## src/rtl/rs_alloc_pkg.sv

```systemverilog
// ---------------------------------------------------------------------------
// rs_alloc_pkg
// Shared sizing constants and types for the reservation-station entry
// allocator (rs_alloc_ctrl) and its bus interface.
//   RS_DEPTH   : number of managed entries
//   RS_ALLOC_W : allocation lanes per cycle
//   RS_FREE_W  : release lanes per cycle
//   RS_IDX_W   : entry index width
//   RS_CNT_W   : width of the free-entry counter (holds 0..RS_DEPTH)
// ---------------------------------------------------------------------------
package rs_alloc_pkg;

    localparam int RS_DEPTH   = 16;
    localparam int RS_ALLOC_W = 2;
    localparam int RS_FREE_W  = 2;
    localparam int RS_IDX_W   = $clog2(RS_DEPTH);
    localparam int RS_CNT_W   = $clog2(RS_DEPTH + 1);

    typedef logic [RS_IDX_W-1:0] rs_idx_t;
    typedef logic [RS_CNT_W-1:0] rs_cnt_t;

endpackage

```

## src/rtl/rs_alloc_ctrl_if.sv

```systemverilog
// ---------------------------------------------------------------------------
// rs_alloc_ctrl_if
// Dispatch / issue-side bus of the entry allocator.
//   flush        : clear every entry (branch-mispredict recovery)
//   alloc_req    : per-lane allocation request (prefix-shaped)
//   alloc_ready  : per-lane "may allocate this cycle"
//   alloc_idx    : offered entry index per lane, lane 0 in the LSBs
//   free_valid   : per-lane release valid
//   free_idx     : released entry index per lane, lane 0 in the LSBs
//   free_cnt     : registered number of free entries
//   full / empty : free_cnt == 0 / free_cnt == DEPTH
//   err_dbl_free : sticky bad-release flag (0 unless checking is built in)
// master = dispatch/issue side, slave = allocator.
// ---------------------------------------------------------------------------
interface rs_alloc_ctrl_if
    import rs_alloc_pkg::*;
#(
    parameter int DEPTH       = RS_DEPTH,
    parameter int ALLOC_WIDTH = RS_ALLOC_W,
    parameter int FREE_WIDTH  = RS_FREE_W
) ();

    localparam int IDX_W = $clog2(DEPTH);
    localparam int CNT_W = $clog2(DEPTH + 1);

    logic                         flush;
    logic [ALLOC_WIDTH-1:0]       alloc_req;
    logic [ALLOC_WIDTH-1:0]       alloc_ready;
    logic [ALLOC_WIDTH*IDX_W-1:0] alloc_idx;
    logic [FREE_WIDTH-1:0]        free_valid;
    logic [FREE_WIDTH*IDX_W-1:0]  free_idx;
    logic [CNT_W-1:0]             free_cnt;
    logic                         full;
    logic                         empty;
    logic                         err_dbl_free;

    modport master (
        output flush, alloc_req, free_valid, free_idx,
        input  alloc_ready, alloc_idx, free_cnt, full, empty, err_dbl_free
    );

    modport slave (
        input  flush, alloc_req, free_valid, free_idx,
        output alloc_ready, alloc_idx, free_cnt, full, empty, err_dbl_free
    );

endinterface

```

## src/rtl/msb_psel_gen.sv

```systemverilog
// ---------------------------------------------------------------------------
// msb_psel_gen
// Multi-grant priority selector, MSB first. Grant slice k is the one-hot of
// the k-th highest set bit of req_i; slices with nothing left are all zero.
//   req_i     : WIDTH request bits
//   gnt_bus_o : REQS one-hot grant slices, slice 0 in the LSBs
// ---------------------------------------------------------------------------
module msb_psel_gen #(
    parameter int WIDTH = 16,
    parameter int REQS  = 2
) (
    input  logic [WIDTH-1:0]      req_i,
    output logic [REQS*WIDTH-1:0] gnt_bus_o
);

    logic [WIDTH-1:0] remaining;
    logic             found;

    // Each lane takes the highest request still standing and removes it so
    // the next lane sees the next one down.
    always_comb begin
        remaining = req_i;
        gnt_bus_o = '0;
        found     = 1'b0;
        for (int k = 0; k < REQS; k++) begin
            found = 1'b0;
            for (int b = WIDTH - 1; b >= 0; b--) begin
                if (!found && remaining[b]) begin
                    gnt_bus_o[k*WIDTH + b] = 1'b1;
                    remaining[b]           = 1'b0;
                    found                  = 1'b1;
                end
            end
        end
    end

endmodule

```

## src/rtl/rs_alloc_ctrl_onehot_to_idx.sv

```systemverilog
// ---------------------------------------------------------------------------
// onehot_to_idx
// One-hot to binary encoder. An all-zero input encodes to index 0.
//   onehot_i : WIDTH-bit one-hot (or zero) vector
//   idx_o    : binary position of the set bit
// ---------------------------------------------------------------------------
module onehot_to_idx #(
    parameter int WIDTH = 16,
    parameter int IDX_W = $clog2(WIDTH)
) (
    input  logic [WIDTH-1:0] onehot_i,
    output logic [IDX_W-1:0] idx_o
);

    // OR of the positions of every set bit; exact for a one-hot input.
    always_comb begin
        idx_o = '0;
        for (int i = 0; i < WIDTH; i++) begin
            if (onehot_i[i]) begin
                idx_o = idx_o | IDX_W'(i);
            end
        end
    end

endmodule

```

## src/rtl/rs_alloc_ctrl.sv

```systemverilog
// ---------------------------------------------------------------------------
// rs_alloc_ctrl
// Entry allocator for a DEPTH-entry table. Offers up to ALLOC_WIDTH free
// indices per cycle (highest index first), takes up to FREE_WIDTH releases
// per cycle, and clears everything on flush.
//   clock   : rising-edge clock
//   reset_n : asynchronous active-low reset
//   bus     : rs_alloc_ctrl_if.slave (flush, alloc and release lanes, status)
// Optional build macro RS_ALLOC_DBL_FREE_CHK_EN: adds a sticky err_dbl_free
// flag and drops releases of non-busy or duplicated entries; without it the
// flag is tied low and releases are applied as given.
// ---------------------------------------------------------------------------
module rs_alloc_ctrl
    import rs_alloc_pkg::*;
#(
    parameter int DEPTH       = RS_DEPTH,
    parameter int ALLOC_WIDTH = RS_ALLOC_W,
    parameter int FREE_WIDTH  = RS_FREE_W
) (
    input logic            clock,
    input logic            reset_n,
    rs_alloc_ctrl_if.slave bus
);

    localparam int IDX_W = $clog2(DEPTH);
    localparam int CNT_W = $clog2(DEPTH + 1);

    logic [DEPTH-1:0]             busy_q, busy_d;
    logic [CNT_W-1:0]             free_cnt_q, free_cnt_d;
    logic [ALLOC_WIDTH*DEPTH-1:0] gntBus;
    logic [ALLOC_WIDTH*IDX_W-1:0] allocIdx;
    logic [ALLOC_WIDTH-1:0]       allocReady;
    logic [ALLOC_WIDTH-1:0]       allocFire;
    logic [FREE_WIDTH-1:0]        freeApply;

    // Offers come from registered state only, so a release made this cycle
    // is not visible to the selector until the next one.
    msb_psel_gen #(
        .WIDTH (DEPTH),
        .REQS  (ALLOC_WIDTH)
    ) u_sel (
        .req_i     (~busy_q),
        .gnt_bus_o (gntBus)
    );

    for (genvar k = 0; k < ALLOC_WIDTH; k++) begin : g_lane
        onehot_to_idx #(
            .WIDTH (DEPTH),
            .IDX_W (IDX_W)
        ) u_enc (
            .onehot_i (gntBus[k*DEPTH +: DEPTH]),
            .idx_o    (allocIdx[k*IDX_W +: IDX_W])
        );

        // Lane k has a grant exactly when more than k entries are free.
        assign allocReady[k] = (free_cnt_q > CNT_W'(k)) && !bus.flush;
    end

    assign allocFire = bus.alloc_req & allocReady;

`ifdef RS_ALLOC_DBL_FREE_CHK_EN
    logic err_dbl_q, err_dbl_d;
    logic badFree;

    // A release is dropped and flagged when its entry is not busy or an
    // earlier lane already names the same entry; the first lane still wins.
    always_comb begin
        freeApply = '0;
        err_dbl_d = err_dbl_q;
        badFree   = 1'b0;
        for (int j = 0; j < FREE_WIDTH; j++) begin
            if (bus.free_valid[j] && !bus.flush) begin
                badFree = !busy_q[bus.free_idx[j*IDX_W +: IDX_W]];
                for (int m = 0; m < j; m++) begin
                    if (bus.free_valid[m] &&
                        (bus.free_idx[m*IDX_W +: IDX_W] == bus.free_idx[j*IDX_W +: IDX_W])) begin
                        badFree = 1'b1;
                    end
                end
                if (badFree) begin
                    err_dbl_d = 1'b1;
                end else begin
                    freeApply[j] = 1'b1;
                end
            end
        end
    end

    // Sticky until reset; flush deliberately leaves it alone.
    always_ff @(posedge clock or negedge reset_n) begin
        if (!reset_n) begin
            err_dbl_q <= 1'b0;
        end else begin
            err_dbl_q <= err_dbl_d;
        end
    end

    assign bus.err_dbl_free = err_dbl_q;
`else
    assign freeApply        = bus.free_valid;
    assign bus.err_dbl_free = 1'b0;
`endif

    // Next busy map and count. Releases and allocations touch disjoint
    // entries for legal traffic; flush overrides both.
    always_comb begin
        int cntNext;
        busy_d  = busy_q;
        cntNext = 0;
        for (int j = 0; j < FREE_WIDTH; j++) begin
            if (freeApply[j]) begin
                busy_d[bus.free_idx[j*IDX_W +: IDX_W]] = 1'b0;
            end
        end
        for (int k = 0; k < ALLOC_WIDTH; k++) begin
            if (allocFire[k]) begin
                busy_d[allocIdx[k*IDX_W +: IDX_W]] = 1'b1;
            end
        end
        cntNext = int'(free_cnt_q) - $countones(allocFire) + $countones(freeApply);
        if (cntNext < 0) begin
            cntNext = 0;
        end else if (cntNext > DEPTH) begin
            cntNext = DEPTH;
        end
        free_cnt_d = CNT_W'(cntNext);
        if (bus.flush) begin
            busy_d     = '0;
            free_cnt_d = CNT_W'(DEPTH);
        end
    end

    // State registers; reset frees every entry.
    always_ff @(posedge clock or negedge reset_n) begin
        if (!reset_n) begin
            busy_q     <= '0;
            free_cnt_q <= CNT_W'(DEPTH);
        end else begin
            busy_q     <= busy_d;
            free_cnt_q <= free_cnt_d;
        end
    end

    assign bus.alloc_ready = allocReady;
    assign bus.alloc_idx   = allocIdx;
    assign bus.free_cnt    = free_cnt_q;
    assign bus.full        = (free_cnt_q == '0);
    assign bus.empty       = (free_cnt_q == CNT_W'(DEPTH));

endmodule
```

## src/flat_wrapper.sv

```systemverilog
// flat-port wrapper written by rule: the top's interface ports become plain ports
module rs_alloc_ctrl_flat import rs_alloc_pkg::*;
#(
    parameter int DEPTH       = RS_DEPTH,
    parameter int ALLOC_WIDTH = RS_ALLOC_W,
    parameter int FREE_WIDTH  = RS_FREE_W
)
  (clock, reset_n, bus_flush, bus_alloc_req, bus_free_valid, bus_free_idx, bus_alloc_ready, bus_alloc_idx, bus_free_cnt, bus_full, bus_empty, bus_err_dbl_free);
  rs_alloc_ctrl_if #(.DEPTH(DEPTH), .ALLOC_WIDTH(ALLOC_WIDTH), .FREE_WIDTH(FREE_WIDTH)) bus_i ();
  input logic clock;
  input logic reset_n;
  input wire logic [$bits(bus_i.flush)-1:0] bus_flush;
  input wire logic [$bits(bus_i.alloc_req)-1:0] bus_alloc_req;
  input wire logic [$bits(bus_i.free_valid)-1:0] bus_free_valid;
  input wire logic [$bits(bus_i.free_idx)-1:0] bus_free_idx;
  output wire logic [$bits(bus_i.alloc_ready)-1:0] bus_alloc_ready;
  output wire logic [$bits(bus_i.alloc_idx)-1:0] bus_alloc_idx;
  output wire logic [$bits(bus_i.free_cnt)-1:0] bus_free_cnt;
  output wire logic [$bits(bus_i.full)-1:0] bus_full;
  output wire logic [$bits(bus_i.empty)-1:0] bus_empty;
  output wire logic [$bits(bus_i.err_dbl_free)-1:0] bus_err_dbl_free;
  assign bus_i.flush = bus_flush;
  assign bus_i.alloc_req = bus_alloc_req;
  assign bus_i.free_valid = bus_free_valid;
  assign bus_i.free_idx = bus_free_idx;
  assign bus_alloc_ready = bus_i.alloc_ready;
  assign bus_alloc_idx = bus_i.alloc_idx;
  assign bus_free_cnt = bus_i.free_cnt;
  assign bus_full = bus_i.full;
  assign bus_empty = bus_i.empty;
  assign bus_err_dbl_free = bus_i.err_dbl_free;
  rs_alloc_ctrl #(.DEPTH(DEPTH), .ALLOC_WIDTH(ALLOC_WIDTH), .FREE_WIDTH(FREE_WIDTH)) u_core (.clock(clock), .reset_n(reset_n), .bus(bus_i));
endmodule
```

## config.mk

```make
export PLATFORM = asap7
export DESIGN_NAME = rs_alloc_ctrl_flat
export DESIGN_NICKNAME = d
export VERILOG_FILES = /design/src/rtl/rs_alloc_pkg.sv /design/src/rtl/rs_alloc_ctrl_if.sv /design/src/rtl/msb_psel_gen.sv /design/src/rtl/rs_alloc_ctrl_onehot_to_idx.sv /design/src/rtl/rs_alloc_ctrl.sv /design/src/flat_wrapper.sv
export SDC_FILE = /design/constraint.sdc
export NUM_CORES = 1
export LEC_CHECK = 0
export BUFFER_PORTS_ARGS = -buffer_cell BUFx2_ASAP7_75t_R
export CAP_MARGIN = 10
export CELL_PAD_IN_SITES_DETAIL_PLACEMENT = 0
export CELL_PAD_IN_SITES_GLOBAL_PLACEMENT = 1
export CORE_MARGIN = 1
export CORE_UTILIZATION = 32
export CORNER = TC
export DETAILED_ROUTE_END_ITERATION = 8
export HOLD_SLACK_MARGIN = 6.0
export PLACE_DENSITY_LB_ADDON = 0.1
export SYNTH_ARGS = -nofsm -noshare
export SYNTH_HDL_FRONTEND = slang
export SYNTH_SLANG_ARGS = --single-unit
```

## constraint.sdc

```tcl
# times in ps, capacitances in fF
create_clock -name clock -period 415 [get_ports clock]
set_clock_uncertainty 15 [all_clocks]
set_input_delay 41.5 -clock clock [delete_from_list [all_inputs] [get_ports clock]]
set_output_delay 41.5 -clock clock [all_outputs]
set_load 2 [all_outputs]
```

## asap7_excerpts/config.mk

```make
# From asap7/config.mk (excerpt)
# The design's config.mk overrides what is set with ?=.
export DONT_USE_CELLS          = *x1p*_ASAP7* *xp*_ASAP7*
export DONT_USE_CELLS          += SDF* ICG*
export MIN_ROUTING_LAYER       ?= M2
export MIN_CLK_ROUTING_LAYER   ?= M4
export MAX_ROUTING_LAYER       ?= M7
```

## asap7_excerpts/tech.lef

```lef
# From asap7/lef/asap7_tech_1x_201209.lef (excerpt)
LAYER M2
  TYPE ROUTING ;
  DIRECTION HORIZONTAL ;
  WIDTH 0.018 ;
  PITCH 0.045 0.036 ;
END M2
LAYER M3
  TYPE ROUTING ;
  DIRECTION VERTICAL ;
  PITCH 0.036 ;
  WIDTH 0.018 ;
END M3
LAYER M4
  TYPE ROUTING ;
  DIRECTION HORIZONTAL ;
  PITCH 0.048 ;
  WIDTH 0.024 ;
END M4
LAYER M5
  TYPE ROUTING ;
  DIRECTION VERTICAL ;
  PITCH 0.048 ;
  WIDTH 0.024 ;
END M5
LAYER M6
  TYPE ROUTING ;
  DIRECTION HORIZONTAL ;
  PITCH 0.064 ;
  WIDTH 0.032 ;
END M6
LAYER M7
  TYPE ROUTING ;
  DIRECTION VERTICAL ;
  PITCH 0.064 ;
  WIDTH 0.032 ;
  TYPE ROUTING ;
  DIRECTION VERTICAL ;
END M7
# From asap7/lef/asap7sc7p5t_28_R_1x_220121a.lef (excerpt)
SITE asap7sc7p5t
  CLASS CORE ;
  SIZE 0.054 BY 0.270 ;
END asap7sc7p5t
```

## asap7_excerpts/setRC.tcl

```tcl
# From asap7/setRC.tcl (excerpt)
# Resistance in kohm and capacitance in fF, per um of wire. Final timing uses extracted values instead.
set_layer_rc -layer M2 -resistance 4.62311E-02 -capacitance 1.84542E-01
set_layer_rc -layer M3 -resistance 3.63251E-02 -capacitance 1.53955E-01
set_layer_rc -layer M4 -resistance 2.03083E-02 -capacitance 1.89434E-01
set_layer_rc -layer M5 -resistance 1.93005E-02 -capacitance 1.71593E-01
set_layer_rc -layer M6 -resistance 1.18619E-02 -capacitance 1.76146E-01
set_layer_rc -layer M7 -resistance 1.25311E-02 -capacitance 1.47030E-01
set_wire_rc -signal -resistance 3.23151E-02 -capacitance 1.73323E-01
set_wire_rc -clock -resistance 5.13971E-02 -capacitance 1.44549E-01
```

## asap7_excerpts/cells.lib

```liberty
/* Excerpt of the cell library that the flow read, with its values unchanged. It holds, for a
   selection of cell families, the type with the most instances after synthesis. It also covers part
   of the worst setup path after synthesis. Delay tables are given for some arcs of that path, cut
   to the rows and columns near its slews and loads. Where several tables fit an arc's edges, the
   slowest sets its delay; tables that set no delay on this path are left out. Units and nominal
   conditions, the same in each file, are given once. Other cells, attributes and tables are
   omitted. */
/* asap7/lib/NLDM/asap7sc7p5t_INVBUF_RVT_TT_nldm_220122.lib.gz */
library (asap7sc7p5t_INVBUF_RVT_TT_nldm_211120) {
  delay_model : table_lookup;
  capacitive_load_unit (1,ff);
  leakage_power_unit : "1pW";
  time_unit : "1ps";
  voltage_unit : "1V";
  nom_temperature : 25;
  nom_voltage : 0.7;
  operating_conditions (PVT_0P7V_25C) {
    process : 1;
    temperature : 25;
    voltage : 0.7;
  }
  lu_table_template (delay_template_7x7_x1) {
    variable_1 : input_net_transition;
    variable_2 : total_output_net_capacitance;
  }
  cell (BUFx2_ASAP7_75t_R) {
    area : 0.0729;
    leakage_power () {
      value : 136.426;
    }
    pin (Y) {
      direction : output;
      function : "A";
    }
    pin (A) {
      direction : input;
      capacitance : 0.534279;
    }
  }
  cell (BUFx3_ASAP7_75t_R) {
    area : 0.08748;
    pin (Y) {
      direction : output;
      function : "A";
      timing () {
        related_pin : "A";
        timing_sense : positive_unate;
        timing_type : combinational;
        cell_fall (delay_template_7x7_x1) {
          index_1 ("10, 20, 40");
          index_2 ("2.88, 5.76");
          values ( \
            "20.5664, 24.3236", \
            "24.2364, 27.9728", \
            "30.5576, 34.4179" \
          );
        }
      }
    }
    pin (A) {
      direction : input;
      capacitance : 0.62959;
    }
  }
  cell (INVx1_ASAP7_75t_R) {
    area : 0.04374;
    leakage_power () {
      value : 51.1588;
    }
    pin (Y) {
      direction : output;
      function : "!A";
      timing () {
        related_pin : "A";
        timing_sense : negative_unate;
        timing_type : combinational;
        cell_fall (delay_template_7x7_x1) {
          index_1 ("40, 80");
          index_2 ("2.88, 5.76");
          values ( \
            "24.5832, 35.049", \
            "33.1966, 47.1425" \
          );
        }
      }
    }
    pin (A) {
      direction : input;
      capacitance : 0.619928;
    }
  }
}
/* asap7/lib/NLDM/asap7sc7p5t_SEQ_RVT_TT_nldm_220123.lib */
library (asap7sc7p5t_SEQ_RVT_TT_nldm_220123) {
  lu_table_template (delay_template_7x7) {
    variable_1 : input_net_transition;
    variable_2 : total_output_net_capacitance;
  }
  cell (DFFASRHQNx1_ASAP7_75t_R) {
    area : 0.37908;
    leakage_power () {
      value : 288.555;
    }
    pin (QN) {
      direction : output;
      function : "IQN";
      timing () {
        related_pin : "CLK";
        timing_sense : non_unate;
        timing_type : rising_edge;
        cell_fall (delay_template_7x7) {
          index_1 ("5, 10");
          index_2 ("2.88, 5.76");
          values ( \
            "67.2161, 80.6453", \
            "68.9454, 82.3745" \
          );
        }
      }
    }
    pin (CLK) {
      direction : input;
      capacitance : 0.462899;
    }
    pin (D) {
      direction : input;
      capacitance : 0.561679;
    }
    pin (RESETN) {
      direction : input;
      capacitance : 0.73979;
    }
    pin (SETN) {
      direction : input;
      capacitance : 1.07945;
    }
    ff (IQN,IQNN) {
      clear : "!SETN";
      clocked_on : "CLK";
      next_state : "!D";
      preset : "!RESETN";
    }
  }
}
/* asap7/lib/NLDM/asap7sc7p5t_SIMPLE_RVT_TT_nldm_211120.lib.gz */
library (asap7sc7p5t_SIMPLE_RVT_TT_nldm_211120) {
  lu_table_template (delay_template_7x7_x1) {
    variable_1 : input_net_transition;
    variable_2 : total_output_net_capacitance;
  }
  cell (AND2x2_ASAP7_75t_R) {
    area : 0.08748;
    leakage_power () {
      value : 149.786;
    }
    pin (Y) {
      direction : output;
      function : "(A * B)";
    }
    pin (A) {
      direction : input;
      capacitance : 0.483326;
    }
    pin (B) {
      direction : input;
      capacitance : 0.526322;
    }
  }
  cell (AND5x2_ASAP7_75t_R) {
    area : 0.2916;
    pin (Y) {
      direction : output;
      function : "(A * B * C * D * E)";
      timing () {
        related_pin : "C";
        timing_sense : positive_unate;
        timing_type : combinational;
        cell_fall (delay_template_7x7_x1) {
          index_1 ("20, 40, 80, 160");
          index_2 ("5.76, 11.52");
          values ( \
            "38.2066, 48.0766", \
            "45.4724, 55.2863", \
            "57.2692, 67.2432", \
            "73.8149, 84.0352" \
          );
        }
      }
    }
    pin (A) {
      direction : input;
      capacitance : 0.997415;
    }
    pin (B) {
      direction : input;
      capacitance : 0.948971;
    }
    pin (C) {
      direction : input;
      capacitance : 0.977818;
    }
    pin (D) {
      direction : input;
      capacitance : 0.947618;
    }
    pin (E) {
      direction : input;
      capacitance : 0.934934;
    }
  }
  cell (FAx1_ASAP7_75t_R) {
    area : 0.20412;
    pin (CON) {
      direction : output;
      function : "(!A * !B) + (!A * !CI) + (!B * !CI)";
    }
    pin (SN) {
      direction : output;
      function : "(A * B * !CI) + (A * !B * CI) + (!A * B * CI) + (!A * !B * !CI)";
      timing () {
        related_pin : "CON";
        timing_sense : negative_unate;
        timing_type : combinational_fall;
        when : "(A * B * !CI)";
        cell_fall (delay_template_7x7_x1) {
          index_1 ("40, 80");
          index_2 ("0.72, 1.44, 2.88, 5.76");
          values ( \
            "18.2866, 23.1746, 31.0126, 44.0089", \
            "23.8213, 30.5483, 41.0534, 57.5739" \
          );
        }
      }
    }
    pin (A) {
      direction : input;
      capacitance : 1.82696;
    }
    pin (B) {
      direction : input;
      capacitance : 1.99671;
    }
    pin (CI) {
      direction : input;
      capacitance : 1.49446;
    }
  }
  cell (NOR2x1_ASAP7_75t_R) {
    area : 0.08748;
    leakage_power () {
      value : 82.0628;
    }
    pin (Y) {
      direction : output;
      function : "(!A * !B)";
    }
    pin (A) {
      direction : input;
      capacitance : 1.00136;
    }
    pin (B) {
      direction : input;
      capacitance : 1.01718;
    }
  }
  cell (OR2x2_ASAP7_75t_R) {
    area : 0.08748;
    pin (Y) {
      direction : output;
      function : "(A) + (B)";
      timing () {
        related_pin : "A";
        timing_sense : positive_unate;
        timing_type : combinational;
        cell_fall (delay_template_7x7_x1) {
          index_1 ("10, 20, 40");
          index_2 ("1.44, 2.88");
          values ( \
            "24.6665, 28.09", \
            "27.2694, 30.695", \
            "31.9169, 35.3714" \
          );
        }
      }
    }
    pin (A) {
      direction : input;
      capacitance : 0.506717;
    }
    pin (B) {
      direction : input;
      capacitance : 0.520764;
    }
  }
  cell (OR4x1_ASAP7_75t_R) {
    area : 0.10206;
    pin (Y) {
      direction : output;
      function : "(A) + (B) + (C) + (D)";
      timing () {
        related_pin : "C";
        timing_sense : positive_unate;
        timing_type : combinational;
        cell_fall (delay_template_7x7_x1) {
          index_1 ("5, 10");
          index_2 ("0.72, 1.44, 2.88");
          values ( \
            "35.9731, 40.037, 46.6531", \
            "37.0221, 41.0928, 47.6996" \
          );
        }
      }
    }
    pin (A) {
      direction : input;
      capacitance : 0.596175;
    }
    pin (B) {
      direction : input;
      capacitance : 0.551855;
    }
    pin (C) {
      direction : input;
      capacitance : 0.547777;
    }
    pin (D) {
      direction : input;
      capacitance : 0.567232;
    }
  }
}
```

## Word-level counts from Yosys, hierarchy flattened

Index checks and enable logic that the tools add are counted.

| word-level totals | value |
|---|---|
| bits in registers | 21 |
| bits of input ports | 15 |
| output and inout bits | 18 |
| word-level logic and storage cells | 202 |

| operators by class | value |
|---|---|
| $add $sub $neg | 4 |
| magnitude comparators | 12 |
| equality and inequality tests | 1 |
| muxes and demuxes | 113 |
| bitwise operators | 8 |
| reduce and logical (&&, ||, !) cells | 62 |

Operator list:

| cell | count |
|---|---|
| $mux W16 | 5 |
| $mux W1 | 74 |
| $mux W4 | 15 |
| $not A16 Y16 | 3 |
| $logic_and A1 B1 Y1 | 33 |
| $add A32 B3 Y32 | 1 |
| $and A16 B16 Y16 | 2 |
| $gt A32 B6 Y1 const B | 1 |
| $lt A32 B1 Y1 const B | 1 |
| $or A16 B16 Y16 | 2 |
| $sub A6 B32 Y32 | 1 |
| $logic_not A1 Y1 | 28 |
| $mux W3 | 8 |
| $lt A4 B5 Y1 const B | 4 |
| $demux W1 S4 | 4 |
| $ge A4 B1 Y1 const B | 4 |
| $mux W5 | 3 |
| $gt A5 B1 Y1 const B | 2 |
| $mux W2 | 4 |
| $eq A5 B5 Y1 const B | 1 |
| $logic_not A5 Y1 | 1 |
| $add A1 B1 Y2 | 2 |
| $and A2 B2 Y2 | 1 |

## Longest topological paths before layout

| logic depth | value |
|---|---|
| word-level depth | 68 |
| mapped depth | 14 |
| mapped depth without buffers | 11 |

## Modules after synthesis

A second synthesis with hierarchy kept.

| unflattened totals | value |
|---|---|
| cells, all modules | 325 |
| area total of the unflattened synthesis | 37.281 um^2 |

By module, submodules not included:

| module | times used | cells each | area an instance (um^2) | sequential area each (um^2) |
|---|---|---|---|---|
| rs_alloc_ctrl | 1 | 191 | 24.465 | 7.961 |
| msb_psel_gen | 1 | 120 | 11.270 | 0.000 |
| onehot_to_idx | 2 | 7 | 0.773 | 0.000 |

## Worst setup path after synthesis

No wires, ideal clock.

| timing | value |
|---|---|
| path type | register -> register |
| start | reg u_core.free_cnt_q[2], in the netlist u_core.bus.free_cnt[2] |
| end | reg u_core.free_cnt_q[2], in the netlist u_core.bus.free_cnt[2] |
| library setup time | 18.8 ps |
| data arrival time | 444.6 ps |
| data required time | 381.2 ps |
| slack | -63.4 ps |
| stages on the path, launching flop included | 13 |
| path buffers | 2 |
| clock period less this slack | 478.4 ps |
| path through | DFFASRHQNx1 -> AND5x2 -> OR3x1 -> BUFx3 -> OR2x2 -> FAx1 -> FAx1 -> INVx1 -> AND3x1 -> OR4x1 -> BUFx2 -> INVx1 -> AND2x2 |

| on the way | value |
|---|---|
| cells in the longest elaborated chain, start to end | 10 |
| elaborated cells on any way between the ends | 13 |
| classes of those cells | add/sub: 3; order compare: 4; mux: 3; bitwise: 1; reduce/logical: 2 |

RTL lines:

| what | RTL line | source |
|---|---|---|
| start, declared | rs_alloc_ctrl.sv:29 | `logic [CNT_W-1:0] free_cnt_q, free_cnt_d;` |
| start signal, assigned | rs_alloc_ctrl.sv:137 | `free_cnt_q <= CNT_W'(DEPTH);` |
| start signal, assigned | rs_alloc_ctrl.sv:140 | `free_cnt_q <= free_cnt_d;` |
| $gt A5 B1 Y1 | rs_alloc_ctrl.sv:56 | `assign allocReady[k] = (free_cnt_q > CNT_W'(k)) && !bus.flush;` |
| $logic_and A1 B1 Y1 | rs_alloc_ctrl.sv:56 |  |
| $and A2 B2 Y2 | rs_alloc_ctrl.sv:59 | `assign allocFire = bus.alloc_req & allocReady;` |
| $add A1 B1 Y2 (implied by the code) | rs_alloc_ctrl.sv:120 | `cntNext = int'(free_cnt_q) - $countones(allocFire) + $countones(freeApply);` |
| $sub A6 B32 Y32 (*) | rs_alloc_ctrl.sv:120 |  |
| $add A32 B3 Y32 (*) | rs_alloc_ctrl.sv:120 |  |
| $gt A32 B6 Y1 | rs_alloc_ctrl.sv:123 | `end else if (cntNext > DEPTH) begin` |
| $mux W5 | rs_alloc_ctrl.sv:123 |  |
| $mux W5 (*) | rs_alloc_ctrl.sv:121 | `if (cntNext < 0) begin` |
| $mux W5 (*) | rs_alloc_ctrl.sv:127 | `if (bus.flush) begin` |
| named net u_core.free_cnt_d[2] | rs_alloc_ctrl.sv:29 |  |

The timed path passes the listed nets; every way through them passes the cells marked *.

## Worst setup path after layout

| timing | value |
|---|---|
| start | reg u_core.busy_q[9] |
| end | out bus_alloc_idx[4] |

| on the way | value |
|---|---|
| cells in the longest elaborated chain, start to end | 43 |
| elaborated cells on any way between the ends | 79 |
| classes of those cells | mux: 44; bitwise: 1; reduce/logical: 34 |

RTL lines:

| what | RTL line | source |
|---|---|---|
| start, declared | rs_alloc_ctrl.sv:28 | `logic [DEPTH-1:0] busy_q, busy_d;` |
| start signal, assigned | rs_alloc_ctrl.sv:139 | `busy_q <= busy_d;` |
| $not A16 Y16 (*) | rs_alloc_ctrl.sv:42 | `.req_i (~busy_q),` |
| $logic_and A1 B1 Y1 | msb_psel_gen.sv:28 | `if (!found && remaining[b]) begin` |
| $mux W1 | msb_psel_gen.sv:28 |  |
| $logic_and A1 B1 Y1 or $logic_not A1 Y1 (tied branches) | msb_psel_gen.sv:28 |  |
| $mux W1 or $logic_and A1 B1 Y1 (tied branches) | msb_psel_gen.sv:28 |  |
| $logic_not A1 Y1 or $mux W1 (tied branches) | msb_psel_gen.sv:28 |  |
| $logic_and A1 B1 Y1 or $logic_not A1 Y1 (tied branches) | msb_psel_gen.sv:28 |  |
| $mux W1 or $logic_and A1 B1 Y1 (tied branches) | msb_psel_gen.sv:28 |  |
| (+18 left out) | -- |  |
| $logic_not A1 Y1 or $mux W1 (tied branches) | msb_psel_gen.sv:28 |  |
| $logic_and A1 B1 Y1 | msb_psel_gen.sv:28 |  |
| $mux W1 | msb_psel_gen.sv:28 |  |
| $mux W1 | rs_alloc_ctrl_onehot_to_idx.sv:19 | `if (onehot_i[i]) begin` |
| $mux W2 (2 in series) | rs_alloc_ctrl_onehot_to_idx.sv:19 |  |
| $mux W3 (4 in series) | rs_alloc_ctrl_onehot_to_idx.sv:19 |  |
| $mux W4 | rs_alloc_ctrl_onehot_to_idx.sv:19 |  |
| $mux W4 (*) (6 in series) | rs_alloc_ctrl_onehot_to_idx.sv:19 |  |
| end, declared | flat_wrapper.sv:17 | `output wire logic [$bits(bus_i.alloc_idx)-1:0] bus_alloc_idx;` |

Mark *: on every way between the ends. The rest lies on a longest branch, timed or not.

## Cells and area after synthesis, for the excerpt's cell types

Cells by type:

| library cell | count | total area (um^2) |
|---|---|---|
| INVx1 | 36 | 1.575 |
| DFFASRHQNx1 | 20 | 7.582 |
| NOR2x1 | 18 | 1.575 |
| AND2x2 | 17 | 1.487 |
| BUFx2 | 17 | 1.239 |
| OR4x1 | 8 | 0.816 |
| FAx1 | 3 | 0.612 |
| BUFx3 | 3 | 0.262 |
| OR2x2 | 2 | 0.175 |
| AND5x2 | 1 | 0.292 |
| types not in the excerpt (30) | 153 | 17.423 |
| total | 278 | 33.038 |

## Cell delays on the worst setup path before layout

No wires, ideal clock.

| launch | value |
|---|---|
| path type | register -> register |
| clock arrival at the launching flip-flop | 0.0 ps |

Arc by arc:

| library cell | timing arc | transitions | slew at the input (ps) | output load (fF) | cell delay (ps) | arrival at the output (ps) |
|---|---|---|---|---|---|---|
| DFFASRHQNx1 | CLK -> QN | rise -> fall | 0.0 | 4.48 | 73.0 | 73.0 |
| AND5x2 | C -> Y | fall -> fall | 48.3 | 3.57 | 44.2 | 117.1 |
| OR3x1 | C -> Y | fall -> fall | 18.1 | 0.63 | 30.3 | 147.4 |
| BUFx3 | A -> Y | fall -> fall | 11.4 | 5.72 | 24.8 | 172.2 |
| OR2x2 | A -> Y | fall -> fall | 17.4 | 2.00 | 27.9 | 200.1 |
| FAx1 | B -> CON | fall -> rise | 13.1 | 2.67 | 38.6 | 238.8 |
| FAx1 | CON -> SN | rise -> fall | 66.8 | 2.00 | 31.8 | 270.6 |
| FAx1 | B -> CON | fall -> rise | 50.5 | 0.62 | 33.0 | 303.6 |
| INVx1 | A -> Y | rise -> fall | 40.5 | 3.72 | 27.7 | 331.3 |
| AND3x1 | A -> Y | fall -> fall | 32.8 | 0.55 | 21.2 | 352.6 |
| OR4x1 | C -> Y | fall -> fall | 7.8 | 0.53 | 35.5 | 388.1 |
| BUFx2 | A -> Y | fall -> fall | 12.9 | 2.18 | 22.8 | 410.9 |
| INVx1 | A -> Y | fall -> rise | 12.1 | 1.54 | 12.8 | 423.6 |
| AND2x2 | B -> Y | rise -> rise | 16.8 | 0.56 | 20.9 | 444.6 |

| at the end point | value |
|---|---|
| data arrival time | 444.6 ps |
| data required time | 381.2 ps |
| slack | -63.4 ps |

==> metrics.yaml <==
crit_family: "simple AND/OR/NAND/NOR gates"
start_kind: "register"
nets: 380
place_area_um2: 39.1
max_freq_mhz: 2320
gp_congestion: 0.573
drt_iter0_markers: 77
worstSetupPathType: "reg -> out"
synth-seq-cells: 20
fin_crit_ps: 431
yosysTopAreaCell: "DFFASRHQNx1"
path_cells: "OR5x1 > OR3x1 > AND2x2 > OA211x2 > OA21x2 > OR3x1 > BUFx3"
avgRoutedWirePerCell_um: 2.17
dieHeight_um: 12.2
worst_setup_path_end_kind: "output pin"
critPathArrivalTime_ps: 375
postSynth.asyncResetShare: 1.00
routed-wl-m3_um: 454
gr-total-overflow: 0
ir_drop_mv: 1.65
grt_max_degree: 20
drc: 0
drive_gt1_frac: 0.421
clock-root-buffer: "BUFx2"
cap_violations: 0
slew_viol_final: 0
start_util: 0.328
cts_made_buffers: 3
slew_headroom: 0.716
path_clk_slew_ps: 41
grtUsagem4: 0.0191
switchingPower_mw: 0.109
internal_power_mw: 0.145
rows: 37
worst_slack_ps: -16.3
m2_length_um: 406
outcome: "complete, but fails checks"
crit_buf_inv: 1
core_area_um2: 101
antennaDiodeCount: 0
fin_area_um2: 41.5
clkSinkCount: 20
grt_pass1_wl_mm: 1.47
rsz0062_at_grt: "yes"
wl_um: 946
cpMaxStageDelayCell: "DFFASRHQNx1"
cts_max_level: 1
clock_latency_ps: 51
syn_area_per_cell_um2: 0.119
ys.flop_type: "DFFASRHQNx1"
ys_seq_area_frac: 0.229
tns_ps: -32.2
seqPwrFrac: 0.204
ys_warn_count: 1
wl_m4_um: 69
p_comb_frac: 0.682
grt_usage: 0.0785
m2_usage: 0.191
hpwlAfterDp_um: 733
cts_buffer_depth: 2
port_buffers: 31
synth.most_common_cell: "INVx1"
violations: "negative setup slack"
vias: 3050
r2r-start: "u_core.bus.free_cnt[1]$_DFF_PN0_"
clockPowerShare: 0.114
finalSetupViolCount: 2
p_per_area_nw_per_um2: 6120
cts_tree: "built"
vias_per_cell: 7.01
period_share: 1.04
hold_violations: 0
dr.pass1.iters: 4
io_pins: 33
dieArea_um2: 148
cp_max_fo: 6
critPathLaunch: "u_core.busy_q[9]$_DFF_PN0_"
holdCritPathClass: "in -> async"
synth_top_area_share: 0.229
netSwitchingFraction: 0.428
leakage_nw: 36.2
yosys-top-cells-area: "DFFASRHQNx1 (23%), INVx1 (4.8%), NOR2x1 (4.8%)"
use_m3: 0.156
die_x_um: 12.2
cp_common_cell: "OR3x1"
area_delta_synth_final_pct: 25.5
synthTopCellsByCount: "INVx1 (36), DFFASRHQNx1 (20), NOR2x1 (18), AND2x2 (17), BUFx2 (17)"
cp_slowest_stage_delay_ps: 88
syn_inst: 278
cp_data_required_time_ps: 359
drtAntennaViolNets: 0
grt.busiest_layer: "M2"
syn_area_um2: 33.0
tightest_slew_ps: 90.7
synth_cell_type_count: 40
grt_pass1_vias: 2811
==> repair_timing <==
action                                  CTS  global route
gates resized for setup                   3             2
pin swaps                                19             7
endpoints found under the setup margin    7            10
cloned                                    0             0
hold endpoints to repair                 21             0
setup buffers                            14             3
hold buffers                              5             0
==> power by group through the flow <==
stage	Clock (mW)	Combinational (mW)	Sequential, mW
after floorplan	0	0.115	0.0542
after global placement	0	0.166	0.0534
after detailed placement	0	0.165	0.0536
after CTS	0.0297	0.175	0.0517
after global routing	0.0310	0.181	0.0523
final	0.0289	0.173	0.0518
==> worst min-delay path: stages <==
cell	delay, ps
BUFx2	13
BUFx2	15
BUFx2	15
BUFx2	21
==> area by class of cell <==
cell class                      instances  area (um^2)
Fill cell                             565         59.4
Clock buffer                            3        0.219
Inverter                               37         1.65
Timing Repair Buffer                   82         6.78
Sequential cell                        20         7.58
Clock inverter                          1       0.0729
Tie cell                               21        0.919
Tap cell                               74         2.16
Multi-Input combinational cell        197         22.1
==> stage by stage <==
stage	cells	power, mW	hold WS [ps]	util	setup slack, ps
2_1_floorplan	297	0.169	-0.168	-	-42.3
3_3_place_gp	410	0.219	44.5	0.388	-7.59
3_5_place_dp	410	0.219	45.3	0.388	-15.5
4_1_cts	433	0.256	7.95	0.408	-18.7
5_1_grt	435	0.265	6.65	0.411	-24.4
6_report	435	0.254	7.12	0.411	-16.3
==> kinds of logic (layout without fill, tap and decap cells) <==
| kind of cell | count (synthesis) | count (layout) | share of synthesized area |
|---|---|---|---|
| AND/OR/NAND/NOR | 112 | 112 | 0.333 |
| AO/OA/AOI/OAI | 67 | 67 | 0.244 |
| buffers and inverters | 59 | 123 | 0.104 |
| flip-flops | 20 | 20 | 0.229 |
| XOR/XNOR | 10 | 10 | 0.0485 |
| adder cells (fa/ha/maj) | 8 | 8 | 0.0384 |
| other | 2 | 21 | 0.00265 |
==> sequential cells by signal, summed over array words and instances, names as in the netlist <==
signal               count
u_core.bus.free_cnt      5
u_core.busy_q           15
==> cells in the final DEF, fill, tap and decap left out, types with 4 or more instances in the layout <==
cell,n
AND2x2,17
AO21x1,8
XNOR2x2,6
AO221x1,9
MAJx2,5
BUFx2,38
DFFASRHQNx1,20
OA211x2,8
AND3x1,15
OR4x1,8
OR5x1,5
OR3x1,15
NAND2x1,9
AND5x1,6
AO32x1,12
INVx1,35
OA21x2,14
AND4x1,7
BUFx3,44
XOR2x2,4
TIEHIx1,20
NOR2x1,18
==> per-layer routing <==
| metal | vias to the layer above | part of all wire |
|---|---|---|
| M3 | 163 | 0.48 |
| M6 | 0 | 0 |
| M5 | 0 | 0.016 |
| M4 | 17 | 0.073 |
| M7 | - | 0 |
| M1 | 1147 | - |
| M2 | 1723 | 0.43 |
==> worst paths after layout <==
| kind | slack (ps) | end | cells after the start |
|---|---|---|---|
| worst max-delay path | -16 | bus_alloc_idx[4] | 7 |
| worst min-delay path | 7 | u_core.bus.free_cnt[4]$_DFF_PN1_ | 4 |
| worst max register to register | 0.4 | u_core.bus.free_cnt[3]$_DFF_PN0_ | 11 |
| worst min register to register | 83 | u_core.busy_q[8]$_DFF_PN0_ | 2 |
| max in group asynchronous | 307 | u_core.busy_q[8]$_DFF_PN0_ | 5 |
| min in group clock | 11 | u_core.busy_q[9]$_DFF_PN0_ | 3 |
Power figures use the tool's default switching activity.
